**src/rtl/load_store_unit_if.sv**
```systemverilog
// Request/response handshake and data-memory bus shared by the
// EX/MEM pipeline side, the load/store unit and the data memory.
interface load_store_unit_if;

    // Request channel from the pipeline
    logic        req_valid;
    logic        req_ready;
    logic        req_write;
    logic [2:0]  req_funct3;
    logic [63:0] req_addr;
    logic [63:0] req_wdata;

    // Response channel back to the pipeline
    logic        resp_valid;
    logic        resp_ready;
    logic [63:0] resp_rdata;
    logic        resp_misaligned;
    logic        resp_access_fault;

    // Doubleword data-memory bus
    logic [63:0] mem_addr;
    logic [63:0] mem_wdata;
    logic        mem_write;
    logic        mem_read;
    logic [63:0] mem_rdata;

    // View seen by the load/store unit
    modport slave (
        input  req_valid, req_write, req_funct3, req_addr, req_wdata,
        input  resp_ready, mem_rdata,
        output req_ready, resp_valid, resp_rdata, resp_misaligned,
        output resp_access_fault, mem_addr, mem_wdata, mem_write, mem_read
    );

    // View seen by the pipeline and memory driving the unit
    modport master (
        output req_valid, req_write, req_funct3, req_addr, req_wdata,
        output resp_ready, mem_rdata,
        input  req_ready, resp_valid, resp_rdata, resp_misaligned,
        input  resp_access_fault, mem_addr, mem_wdata, mem_write, mem_read
    );

endinterface

```
**src/rtl/load_store_unit.sv**
```systemverilog
// Memory-stage load/store sequencer. Turns one byte/half/word/double
// load or store into doubleword-aligned accesses on a 64-bit data
// memory, using read-modify-write for partial stores, and reports
// misaligned and out-of-range/illegal accesses without touching memory.
module load_store_unit #(
    parameter int MEM_BYTES = 64
) (
    input  logic               clock,
    input  logic               reset,
    load_store_unit_if.slave   bus
);

    typedef enum logic [1:0] {
        IDLE  = 2'd0,
        READ  = 2'd1,
        WRITE = 2'd2,
        RESP  = 2'd3
    } state_t;

    state_t      r_state;

    // Captured request
    logic        r_isWrite;
    logic [2:0]  r_funct3;
    logic [2:0]  r_off;
    logic [63:0] r_wdata;

    // Registered response outputs
    logic        r_respValid;
    logic [63:0] r_respRdata;
    logic        r_respMisaligned;
    logic        r_respFault;

    // Registered memory bus outputs; r_memWdata doubles as the merge register
    logic [63:0] r_memAddr;
    logic [63:0] r_memWdata;
    logic        r_memWrite;
    logic        r_memRead;

    // Request decode
    logic        w_reqReady;
    logic        w_illegal;
    logic [2:0]  w_alignMask;
    logic        w_misaligned;
    logic        w_outOfRange;
    logic        w_isDouble;

    // Load extraction and store merge datapath
    logic [63:0] w_shifted;
    logic [63:0] w_loadData;
    logic [7:0]  w_sizeBytes;
    logic [7:0]  w_byteEnable;
    logic [63:0] w_wdataShifted;
    logic [63:0] w_merged;

    // Only an idle unit that is not being reset may take a request
    assign w_reqReady = (r_state == IDLE) && !reset;

    // Decode legality, alignment and range of the incoming request
    always_comb begin
        w_illegal    = bus.req_write ? bus.req_funct3[2] : (bus.req_funct3 == 3'b111);
        unique case (bus.req_funct3[1:0])
            2'b00:   w_alignMask = 3'b000;
            2'b01:   w_alignMask = 3'b001;
            2'b10:   w_alignMask = 3'b011;
            default: w_alignMask = 3'b111;
        endcase
        w_misaligned = (bus.req_addr[2:0] & w_alignMask) != 3'b000;
        w_outOfRange = bus.req_addr >= 64'(MEM_BYTES);
        w_isDouble   = bus.req_funct3[1:0] == 2'b11;
    end

    // Pick the addressed bytes out of the doubleword and extend them
    always_comb begin
        w_shifted = bus.mem_rdata >> {r_off, 3'b000};
        unique case (r_funct3[1:0])
            2'b00: w_loadData = r_funct3[2] ? {56'd0, w_shifted[7:0]}
                                            : {{56{w_shifted[7]}}, w_shifted[7:0]};
            2'b01: w_loadData = r_funct3[2] ? {48'd0, w_shifted[15:0]}
                                            : {{48{w_shifted[15]}}, w_shifted[15:0]};
            2'b10: w_loadData = r_funct3[2] ? {32'd0, w_shifted[31:0]}
                                            : {{32{w_shifted[31]}}, w_shifted[31:0]};
            default: w_loadData = w_shifted;
        endcase
    end

    // Overlay the store bytes onto the doubleword just read from memory
    always_comb begin
        unique case (r_funct3[1:0])
            2'b00:   w_sizeBytes = 8'h01;
            2'b01:   w_sizeBytes = 8'h03;
            2'b10:   w_sizeBytes = 8'h0F;
            default: w_sizeBytes = 8'hFF;
        endcase
        w_byteEnable   = w_sizeBytes << r_off;
        w_wdataShifted = r_wdata << {r_off, 3'b000};
        w_merged       = bus.mem_rdata;
        for (int i = 0; i < 8; i++) begin
            if (w_byteEnable[i]) begin
                w_merged[8*i +: 8] = w_wdataShifted[8*i +: 8];
            end
        end
    end

    // Transaction sequencer: accept, fault-check, read, write, respond
    always_ff @(posedge clock) begin
        if (reset) begin
            r_state          <= IDLE;
            r_isWrite        <= 1'b0;
            r_funct3         <= 3'b000;
            r_off            <= 3'b000;
            r_wdata          <= 64'd0;
            r_respValid      <= 1'b0;
            r_respRdata      <= 64'd0;
            r_respMisaligned <= 1'b0;
            r_respFault      <= 1'b0;
            r_memAddr        <= 64'd0;
            r_memWdata       <= 64'd0;
            r_memWrite       <= 1'b0;
            r_memRead        <= 1'b0;
        end else begin
            unique case (r_state)
                IDLE: begin
                    if (bus.req_valid) begin
                        r_isWrite        <= bus.req_write;
                        r_funct3         <= bus.req_funct3;
                        r_off            <= bus.req_addr[2:0];
                        r_wdata          <= bus.req_wdata;
                        r_respRdata      <= 64'd0;
                        r_respMisaligned <= 1'b0;
                        r_respFault      <= 1'b0;
                        if (w_illegal) begin
                            r_respFault <= 1'b1;
                            r_respValid <= 1'b1;
                            r_state     <= RESP;
                        end else if (w_misaligned) begin
                            r_respMisaligned <= 1'b1;
                            r_respValid      <= 1'b1;
                            r_state          <= RESP;
                        end else if (w_outOfRange) begin
                            r_respFault <= 1'b1;
                            r_respValid <= 1'b1;
                            r_state     <= RESP;
                        end else begin
                            r_memAddr <= {bus.req_addr[63:3], 3'b000};
                            if (bus.req_write && w_isDouble) begin
                                r_memWdata <= bus.req_wdata;
                                r_memWrite <= 1'b1;
                                r_state    <= WRITE;
                            end else begin
                                r_memRead <= 1'b1;
                                r_state   <= READ;
                            end
                        end
                    end
                end
                READ: begin
                    r_memRead <= 1'b0;
                    if (r_isWrite) begin
                        r_memWdata <= w_merged;
                        r_memWrite <= 1'b1;
                        r_state    <= WRITE;
                    end else begin
                        r_respRdata <= w_loadData;
                        r_respValid <= 1'b1;
                        r_state     <= RESP;
                    end
                end
                WRITE: begin
                    r_memWrite  <= 1'b0;
                    r_respValid <= 1'b1;
                    r_state     <= RESP;
                end
                RESP: begin
                    if (bus.resp_ready) begin
                        r_respValid <= 1'b0;
                        r_state     <= IDLE;
                    end
                end
                default: r_state <= IDLE;
            endcase
        end
    end

    assign bus.req_ready         = w_reqReady;
    assign bus.resp_valid        = r_respValid;
    assign bus.resp_rdata        = r_respRdata;
    assign bus.resp_misaligned   = r_respMisaligned;
    assign bus.resp_access_fault = r_respFault;
    assign bus.mem_addr          = r_memAddr;
    assign bus.mem_wdata         = r_memWdata;
    assign bus.mem_write         = r_memWrite && !reset;
    assign bus.mem_read          = r_memRead;

endmodule

```
**src/flat_wrapper.sv**
```systemverilog
// flat-port wrapper written by rule: the top's interface ports become plain ports
module load_store_unit_flat 
#(
    parameter int MEM_BYTES = 64
)
  (clock, reset, bus_req_valid, bus_req_write, bus_req_funct3, bus_req_addr, bus_req_wdata, bus_resp_ready, bus_mem_rdata, bus_req_ready, bus_resp_valid, bus_resp_rdata, bus_resp_misaligned, bus_resp_access_fault, bus_mem_addr, bus_mem_wdata, bus_mem_write, bus_mem_read);
  load_store_unit_if bus_i ();
  input  logic clock;
  input  logic reset;
  input wire logic [$bits(bus_i.req_valid)-1:0] bus_req_valid;
  input wire logic [$bits(bus_i.req_write)-1:0] bus_req_write;
  input wire logic [$bits(bus_i.req_funct3)-1:0] bus_req_funct3;
  input wire logic [$bits(bus_i.req_addr)-1:0] bus_req_addr;
  input wire logic [$bits(bus_i.req_wdata)-1:0] bus_req_wdata;
  input wire logic [$bits(bus_i.resp_ready)-1:0] bus_resp_ready;
  input wire logic [$bits(bus_i.mem_rdata)-1:0] bus_mem_rdata;
  output wire logic [$bits(bus_i.req_ready)-1:0] bus_req_ready;
  output wire logic [$bits(bus_i.resp_valid)-1:0] bus_resp_valid;
  output wire logic [$bits(bus_i.resp_rdata)-1:0] bus_resp_rdata;
  output wire logic [$bits(bus_i.resp_misaligned)-1:0] bus_resp_misaligned;
  output wire logic [$bits(bus_i.resp_access_fault)-1:0] bus_resp_access_fault;
  output wire logic [$bits(bus_i.mem_addr)-1:0] bus_mem_addr;
  output wire logic [$bits(bus_i.mem_wdata)-1:0] bus_mem_wdata;
  output wire logic [$bits(bus_i.mem_write)-1:0] bus_mem_write;
  output wire logic [$bits(bus_i.mem_read)-1:0] bus_mem_read;
  assign bus_i.req_valid = bus_req_valid;
  assign bus_i.req_write = bus_req_write;
  assign bus_i.req_funct3 = bus_req_funct3;
  assign bus_i.req_addr = bus_req_addr;
  assign bus_i.req_wdata = bus_req_wdata;
  assign bus_i.resp_ready = bus_resp_ready;
  assign bus_i.mem_rdata = bus_mem_rdata;
  assign bus_req_ready = bus_i.req_ready;
  assign bus_resp_valid = bus_i.resp_valid;
  assign bus_resp_rdata = bus_i.resp_rdata;
  assign bus_resp_misaligned = bus_i.resp_misaligned;
  assign bus_resp_access_fault = bus_i.resp_access_fault;
  assign bus_mem_addr = bus_i.mem_addr;
  assign bus_mem_wdata = bus_i.mem_wdata;
  assign bus_mem_write = bus_i.mem_write;
  assign bus_mem_read = bus_i.mem_read;
  load_store_unit #(.MEM_BYTES(MEM_BYTES)) u_core (.clock(clock), .reset(reset), .bus(bus_i));
endmodule
```
**config.mk**
```make
export PLATFORM = ihp-sg13g2
export DESIGN_NAME = load_store_unit_flat
export DESIGN_NICKNAME = d
export VERILOG_FILES = /design/src/rtl/load_store_unit_if.sv /design/src/rtl/load_store_unit.sv /design/src/flat_wrapper.sv
export SDC_FILE = /design/constraint.sdc
export NUM_CORES = 1
export LEC_CHECK = 0
export ABC_AREA = 1
export ABC_CLOCK_PERIOD_IN_PS = 1900
export BUFFER_PORTS_ARGS = -buffer_cell sg13g2_buf_2
export CAP_MARGIN = 20
export CORE_ASPECT_RATIO = 1.1
export CORE_MARGIN = 20
export CORE_UTILIZATION = 55
export DETAILED_ROUTE_END_ITERATION = 10
export PLACE_DENSITY = 0.81
export SLEW_MARGIN = 20
export SYNTH_ARGS = -nofsm -noshare
export SYNTH_HDL_FRONTEND = slang
export SYNTH_SLANG_ARGS = --single-unit
export TNS_END_PERCENT = 1
```
**constraint.sdc**
```tcl
create_clock -name clock -period 1.9 [get_ports clock]
set_clock_uncertainty 0.1 [all_clocks]
set_input_delay 0.19 -clock clock [delete_from_list [all_inputs] [get_ports clock]]
set_output_delay 0.19 -clock clock [all_outputs]
set_load 0.005 [all_outputs]
```
==> flow_metrics.tcl, run 1 <==
set metrics [dict create \
    numClockSinks 267 \
    synth_top_area_share_pct 43.8 \
    hold_viol 0 \
    antenna_found_initial 0 \
    grt_usage_pct 16.0 \
    reg2regPathDepth 10 \
    placed_cell_area_um2 35600 \
    clock.fmax_mhz 542 \
    routed_wl_um 94200 \
    drc 0 \
    fin_cells 3041 \
    core_area_um2 52800 \
    die_x_um 262 \
    yosysMostFrequentCell "nand2_1" \
    grt.overflow.total 0 \
    drt_iter0_drc 1963 \
    taps 0 \
    slew-limit-headroom_pct 87.7 \
    peakVddDrop_mv 14.6 \
    power_w 0.0175 \
    cts_max_level 3 \
    clock_tree.buffer_depth 3 \
    syn_to_final_growth_pct 29.4 \
    p_leak_nw 1130 \
    post_drt_via_cell_ratio 6.12 \
    dpl_worst_slack_ns 0.0530 \
    dp.cells 2930 \
    worst_slew_pin_slew_ns 0.307 \
    hp-class "in -> reg" \
    avgRoutedWirePerCell_um 31.0 \
    dieArea_um2 74600 \
    worstReg2RegStart "u_core.r_off[2]" \
    grt_pass1_vias 17919 \
    synth.area.top_cells "dfrbpq_1 (44%), nand2_1 (12%), o21ai_1 (7.9%)" \
    synth_seq_cells 267 \
    path_max_fanout 7 \
    start_kind "primary input" \
    ant_nets 0 \
    arrival_ns 1.93 \
    final_cell_area_um2 38700 \
    synth_common_cells "nand2_1 (475), dfrbpq_1 (267), o21ai_1 (259), a21oi_1 (215), nor2_1 (142)" \
    clk_pin_slew_ns 0.03 \
    numCtsBuffers 43 \
    fin_ws_ns 0.0535 \
    clk_latency_ns 0.32 \
    netlist_area_um2 29900 \
    dp_hpwl_um 77100 \
    crit_end "u_core.bus.mem_addr[5]" \
    crit_type "in -> reg" \
    die_h_um 284 \
    power_density_nw_per_um2 453 \
    worstPathRequired_ns 1.99 \
    grt_pass1_wl_um 135000 \
    netlist_instances 2153 \
    clockRootBuffer "buf_8" \
    yosysSeqAreaShare_pct 43.8 \
    r2r_slack_ns 0.09 \
    place.gp.congestion 0.697 \
    synthFlopType "dfrbpq_1" \
    yosysTopAreaCell "dfrbpq_1" \
    status "complete, no violations" \
    vias 18624 \
    antenna_cells 0 \
    start_util_pct 56.6 \
    setup_viol_count_final 0 \
    endpoint_kind "flop" \
    drv_slew 0 \
    cap_violations 0 \
    rr_endpoint "u_core.bus.mem_wdata[42]" \
    cts_tree "done" \
    layout-drive-gt1-share_pct 20.3 \
    firstDrtPassIters 5 \
    synth_warnings 1 \
    fin_nets 3236 \
    grt_max_degree 9 \
    placementRows 63 \
    setup.worst_path.start "bus_req_funct3[1]" \
    syn_area_per_cell_um2 13.9 \
    min_period_over_period_pct 97.2 \
    drv_fanout 0 \
    port_buffers 394 \
    min_path_cells 3 \
    yosysUniqueCellTypes 30 \
    layout_min_cycle_time_ns 1.85 \
    ioPinCount 398 \
]
critical path, cell delays in order:
cell and delay, ns:
dlygate4sd3_1 0.38, buf_2 0.09, nand2_1 0.04, inv_1 0.06
o21ai_1 0.12, nor2b_2 0.15, and2_2 0.13, nand2_2 0.08
buf_4 0.11, inv_2 0.05, nand2_1 0.06, a21oi_1 0.08
dlygate4sd3_1 0.39
how the worst min path moves through the flow:
stage | endpoint | startpoint
3_3_place_gp | u_core.bus.mem_addr[28] | u_core.bus.mem_addr[28]
5_1_grt | u_core.r_wdata[40] | bus_req_wdata[40]
3_5_place_dp | u_core.bus.mem_addr[28] | u_core.bus.mem_addr[28]
6_report | u_core.r_wdata[3] | bus_req_wdata[3]
4_1_cts | u_core.r_wdata[3] | bus_req_wdata[3]
2_1_floorplan | u_core.bus.mem_addr[10] | u_core.bus.mem_addr[10]
state kept, by name, indices dropped and copies added, names as in the netlist:
register / count
u_core.bus.mem_addr: 61
u_core.bus.resp_valid: 1
u_core.bus.resp_rdata: 64
u_core.r_state: 2
u_core.r_off: 3
u_core.bus.resp_access_fault: 1
u_core.bus.resp_misaligned: 1
u_core.r_funct3: 3
u_core.bus.mem_wdata: 64
u_core.r_wdata: 64
u_core.r_memWrite: 1
u_core.bus.mem_read: 1
u_core.r_isWrite: 1
where the power goes:
group | internal (W) | switching, W
Sequential | 0.00832 | 0.000231
Combinational | 0.00137 | 0.00237
Clock | 0.00347 | 0.00177
cells in the final DEF (no fill, tap or decap), types with 11 or more instances in the layout:
master	instances
nor2_1	142
a21o_1	11
nand2_1	472
buf_8	17
buf_1	263
o21ai_1	259
and3_1	58
a21oi_2	36
tiehi	267
nand2b_1	83
dfrbpq_1	266
nand2_2	71
inv_1	131
buf_2	420
a21oi_1	214
dlygate4sd3_1	59
nor2b_1	30
nand3_1	78
a22oi_1	63
buf_16	41
and2_1	11
area by class of cell:
type,count,area [µm²]
Clock buffer,50,2070
Fill cell,2499,14100
Inverter,143,822
Multi-Input combinational cell,1556,13800
Sequential cell,267,13100
Tie cell,270,1960
Timing Repair Buffer,755,6940
per-stage QoR:
step	TNS, ns	utilization, %	hold slack, ns
global route	-0.0220	73.2	0.00234
detailed placement	0	67.3	0.174
finish	0	73.2	0.0228
global placement	0	67.3	0.173
CTS	0	73.1	0.00109
floorplan	0	-	0.172
cell families after synthesis:
group	count (synthesis)	synth area share [%]
AND/OR/NAND/NOR	964	26.8
flip-flops	267	43.8
AO/OA/AOI/OAI	591	19.2
multiplexers	1	0.0607
other	2	0.0486
buffers and inverters	328	10.1
repair_timing:
action	CTS	global route
setup buffers	0	2
gates resized for setup	0	14
setup endpoints to repair	0	28
hold endpoints to repair	55	1
hold buffers	58	1
metal layers:
layer	wire length, µm	global-route usage, %
Metal2	41600	37.8
Metal3	40900	25.1
Metal4	10600	2.49
Metal5	1040	0.327
Note: power is estimated with default switching activity, not from simulation.
==> inputs of run 2 (changes only) <==
--- a/config.mk
+++ b/config.mk
@@ -9,7 +9,7 @@
 export ABC_CLOCK_PERIOD_IN_PS = 1900
 export BUFFER_PORTS_ARGS = -buffer_cell sg13g2_buf_2
 export CAP_MARGIN = 20
-export CORE_ASPECT_RATIO = 1.1
+export CORE_ASPECT_RATIO = 2
 export CORE_MARGIN = 20
 export CORE_UTILIZATION = 55
 export DETAILED_ROUTE_END_ITERATION = 10
==> flow_metrics.tcl, run 2 (same netlist as run 1, synthesis figures left out) <==
set metrics [dict create \
    taps 0 \
    final_common_cell "nand2_1" \
    clk_pin_slew_ns 0.03 \
    syn_to_final_growth_pct 30.0 \
    slew-limit-headroom_pct 85.0 \
    ant_nets 0 \
    numClockSinks 267 \
    p_sw_w 0.00443 \
    dpl_worst_slack_ns 0.0532 \
    antenna_found_initial 0 \
    clock.fmax_mhz 545 \
    hp-class "in -> reg" \
    place.gp.congestion 0.769 \
    endpoint_kind "flop" \
    power_density_nw_per_um2 464 \
    min_period_over_period_pct 96.5 \
    status "complete, no violations" \
    grt.overflow.total 0 \
    clk_latency_ns 0.27 \
    placementRows 86 \
    dieArea_um2 75700 \
    start_util_pct 55.8 \
    drv_slew 0 \
    intPower_w 0.0136 \
    arrival_ns 1.88 \
    final_cell_area_um2 38900 \
    drv_fanout 0 \
    cts_max_level 3 \
    setup_tns_ns 0 \
    grt_pass1_vias 17320 \
    seq_power_share_pct 47.3 \
    die_h_um 370 \
    fin_ws_ns 0.0665 \
    pwr-share-comb_pct 21.5 \
    clock_tree.buffer_depth 3 \
    drt_iter0_drc 1907 \
    final_cell_mix "nand2_1 (475), buf_2 (432), tiehi (267)" \
    setup_viol_count_final 0 \
    grt_max_degree 9 \
    num-fill-cells 2534 \
    path_cells "buf_2, buf_1, buf_1, o21ai_1, o21ai_1, nand2b_1, nand2_1, nand2_1, a21oi_1" \
    worst_slew_pin_slew_ns 0.376 \
    dp_hpwl_um 77800 \
    clkPwrFrac_pct 31.1 \
    vias 18688 \
    cap_violations 0 \
    grt_pass1_wl_um 133000 \
    crit_type "reg -> reg" \
    peakVddDrop_mv 26.4 \
    layout-drive-gt1-share_pct 21.0 \
    cts_tree "done" \
    firstDrtPassIters 5 \
    grt_setup_unrepaired "false" \
    crit_slowest_cell "o21ai_1" \
    avgRoutedWirePerCell_um 30.5 \
    p_sw_share_pct 24.6 \
    ioPinCount 398 \
    numCtsBuffers 43 \
    post_drt_via_cell_ratio 6.15 \
    port_buffers 394 \
    drc 0 \
    die_x_um 205 \
    critical-path-max-stage-delay_ns 0.35 \
    placed_cell_area_um2 35900 \
    fin_nets 3233 \
    hold_viol 0 \
    antenna_cells 0 \
    routed_wl_um 92800 \
    core_area_um2 53500 \
    layout_min_cycle_time_ns 1.83 \
    clockRootBuffer "buf_16" \
    start_kind "flop" \
    p_leak_nw 1180 \
    path_max_fanout 7 \
    grt_usage_pct 15.8 \
    worstPathRequired_ns 1.94 \
]
## run 2: worst max-delay path: cells and delay by family (launching register included)
kind / cells / cell delay (ns)
AO/OA/AOI/OAI: 3 / 0.60
buffers and inverters: 3 / 0.51
AND/OR/NAND/NOR: 3 / 0.27
flip-flops: 1 / 0.23
## run 2: stage by stage
step           hold WS, ns  total power, W  utilization [%]  instances
2_1_floorplan        0.172          0.0109                -       2421
3_3_place_gp         0.173          0.0122             67.1       2946
3_5_place_dp         0.175          0.0123             67.1       2946
4_1_cts            0.00263          0.0179             72.6       3036
5_1_grt             0.0127          0.0186             72.6       3038
6_report            0.0396          0.0180             72.6       3038
## run 2: timing repair
item                                    in CTS  in global routing
hold endpoints to repair                    40                  0
gates resized for setup                      0                  4
endpoints found under the setup margin       0                  8
setup buffers                                0                  2
hold buffers                                40                  0
## run 2: path summary, 6_finish.rpt
path              slack, ns                   start                   endpoint  cells after the start
hold / removal         0.04       bus_req_wdata[55]         u_core.r_wdata[55]                      3
hold reg to reg        0.18  u_core.bus.mem_addr[7]     u_core.bus.mem_addr[7]                      1
setup / recovery       0.07         u_core.r_off[0]  u_core.bus.resp_rdata[32]                      9
setup reg to reg       0.07         u_core.r_off[0]  u_core.bus.resp_rdata[32]                      9
## run 2: cell type report
cell class	instances	area, µm²	share of cell area (%)
Tie cell	270	1960	5.04
Sequential cell	267	13100	33.7
Multi-Input combinational cell	1556	13800	35.4
Inverter	143	822	2.11
Clock buffer	50	2270	5.84
Timing Repair Buffer	752	6970	17.9
## run 2: power groups by stage
stage | logic (W) | clock network [W] | registers (W)
CTS | 0.00377 | 0.00563 | 0.00853
detailed placement | 0.00369 | 0 | 0.00859
global route | 0.00419 | 0.00583 | 0.00857
finish | 0.00388 | 0.00561 | 0.00854
floorplan | 0.00241 | 0 | 0.00852
global placement | 0.00362 | 0 | 0.00857
## run 2: per-layer routing
metal,GRT usage (%),wire length (µm),vias to the layer above,part of all wire [%]
Metal1,-,-,8795,-
Metal2,39.3,41900,8495,45
Metal3,21.8,37100,1350,40
Metal4,4.35,13700,48,15
Metal5,0,159,-,0.17
==> inputs of run 3 (changes only) <==
--- a/config.mk
+++ b/config.mk
@@ -9,11 +9,13 @@
 export ABC_CLOCK_PERIOD_IN_PS = 1900
 export BUFFER_PORTS_ARGS = -buffer_cell sg13g2_buf_2
 export CAP_MARGIN = 20
+export CELL_PAD_IN_SITES_DETAIL_PLACEMENT = 0
+export CELL_PAD_IN_SITES_GLOBAL_PLACEMENT = 1
 export CORE_ASPECT_RATIO = 2
 export CORE_MARGIN = 20
-export CORE_UTILIZATION = 55
+export CORE_UTILIZATION = 43
 export DETAILED_ROUTE_END_ITERATION = 10
-export PLACE_DENSITY = 0.81
+export PLACE_DENSITY_LB_ADDON = 0.1
 export SLEW_MARGIN = 20
 export SYNTH_ARGS = -nofsm -noshare
 export SYNTH_HDL_FRONTEND = slang
==> flow_metrics.tcl, run 3 (same netlist as run 1, synthesis figures left out) <==
set metrics [dict create \
    hold_start "bus_req_wdata[17]" \
    min_period_over_period_pct 96.6 \
    worst_slew_pin_slew_ns 0.371 \
    path_max_fanout 8 \
    place.gp.congestion 0.673 \
    dp_hpwl_um 86300 \
    antenna_found_initial 1 \
    routed_wl_um 100000 \
    die_x_um 226 \
    grt_setup_unrepaired "true" \
    power_density_nw_per_um2 459 \
    die_h_um 413 \
    avgRoutedWirePerCell_um 32.3 \
    clk_latency_ns 0.28 \
    worstReg2RegStart "u_core.r_off[1]" \
    post-cts-setup-buffers 0 \
    final_cell_area_um2 39800 \
    hold_viol 0 \
    vias 18255 \
    worstPathRequired_ns 1.96 \
    metal2_usage_pct 35.2 \
    placementRows 97 \
    grtUsagemetal3_pct 19.0 \
    critical-path-max-stage-delay_ns 0.38 \
    ioPinCount 398 \
    syn_to_final_growth_pct 33.0 \
    numCtsBuffers 43 \
    drv_slew 0 \
    cts_max_level 3 \
    arrival_ns 1.89 \
    grt_usage_pct 13.9 \
    crit_type "in -> reg" \
    taps 0 \
    grtUsagemetal4_pct 3.38 \
    clk_pin_slew_ns 0.03 \
    hp-class "in -> reg" \
    layout-drive-gt1-share_pct 22.2 \
    drc 0 \
    grt_max_degree 9 \
    peakVddDrop_mv 25.4 \
    crit_slowest_cell "dlygate4sd3_1" \
    drt_iter0_drc 1586 \
    drv_fanout 0 \
    layout_min_cycle_time_ns 1.84 \
    placed_cell_area_um2 36600 \
    port_buffers 394 \
    busiest_layer "Metal2" \
    grt_pass1_wl_um 141000 \
    cpMostUsedCell "nand2_1" \
    cap_violations 0 \
    final_common_cell "nand2_1" \
    post_drt_via_cell_ratio 5.88 \
    numClockSinks 267 \
    setup_viol_count_final 0 \
    slew-limit-headroom_pct 85.2 \
    final_cell_mix "nand2_1 (473), buf_2 (455), tiehi (267)" \
    clock_tree.buffer_depth 3 \
    grt_pass1_vias 17853 \
    clockRootBuffer "buf_16" \
    power_w 0.0183 \
    start_util_pct 43.8 \
    dieArea_um2 93500 \
    ant_nets 0 \
    firstDrtPassIters 6 \
    antenna_cells 0 \
    p_leak_nw 2000 \
    num-fill-cells 3954 \
    setup.worst_path.start "bus_req_addr[2]" \
    endpoint_kind "flop" \
    grt.overflow.total 0 \
    clock.fmax_mhz 545 \
    fin_nets 3300 \
    cts_tree "done" \
    core_area_um2 68300 \
    status "complete, no violations" \
    start_kind "primary input" \
    path_cells "dlygate4sd3_1, buf_2, a21oi_1, nand2b_1, and2_1, nor3_1, buf_1, nand2b_1, nand2_1, nand2_1, nor2b_2, buf_8, buf_2, buf_8, nand2_1, nand2_1, nor2_1" \
]
==> run 3: power breakdown <==
part           total, W  switching [W]  internal (W)
Sequential      0.00853       0.000214       0.00832
Clock           0.00569        0.00187       0.00382
Combinational   0.00403        0.00248       0.00155
Total            0.0183        0.00456        0.0137
==> run 3: final timing paths <==
check             depth (start not counted)  slack (ns)                        to
hold / removal                            3        0.04        u_core.r_wdata[17]
setup reg to reg                         12        0.07  u_core.bus.mem_wdata[32]
setup / recovery                         17        0.06  u_core.bus.mem_wdata[33]
hold reg to reg                           1        0.18   u_core.bus.mem_addr[21]
==> run 3: worst max-delay path: cells and delay by family <==
family | cells | cell delay, ns
AO/OA/AOI/OAI | 1 | 0.08
buffers and inverters | 6 | 0.93
AND/OR/NAND/NOR | 10 | 0.70
==> run 3: layout make-up <==
cell class	instances	area [µm²]	area share, %
clock buffer	50	2270	5.70
inverter	143	822	2.07
multi-input combinational	1556	13800	34.6
sequential	267	13100	32.9
tie	270	1960	4.93
timing repair buffer	819	7860	19.8
==> run 3: timing repair <==
item,in CTS,in global routing
setup endpoints to repair,0,37
resized for setup,0,5
hold buffers,54,1
hold endpoints to repair,54,1
==> run 3: routing by layer <==
| metal | routed length, µm | vias to the layer above | share of wire [%] |
|---|---|---|---|
| Metal1 | - | 8912 | - |
| Metal2 | 48300 | 8280 | 48 |
| Metal3 | 39400 | 1021 | 39 |
| Metal4 | 12500 | 42 | 12 |
| Metal5 | 98 | - | 0.098 |
==> run 3: per-stage QoR <==
stage | utilization (%) | hold slack (ns) | std cells | setup TNS, ns | setup WS (ns)
after floorplan | - | 0.172 | 2421 | 0 | 0.454
after global placement | 53.6 | 0.172 | 3000 | -0.225 | -0.0213
after detailed placement | 53.6 | 0.175 | 3000 | -0.198 | -0.0230
after CTS | 58.2 | 0.000126 | 3104 | 0 | 0.0503
after global routing | 58.2 | 0.000116 | 3105 | -0.149 | -0.0313
final | 58.2 | 0.0403 | 3105 | 0 | 0.0641
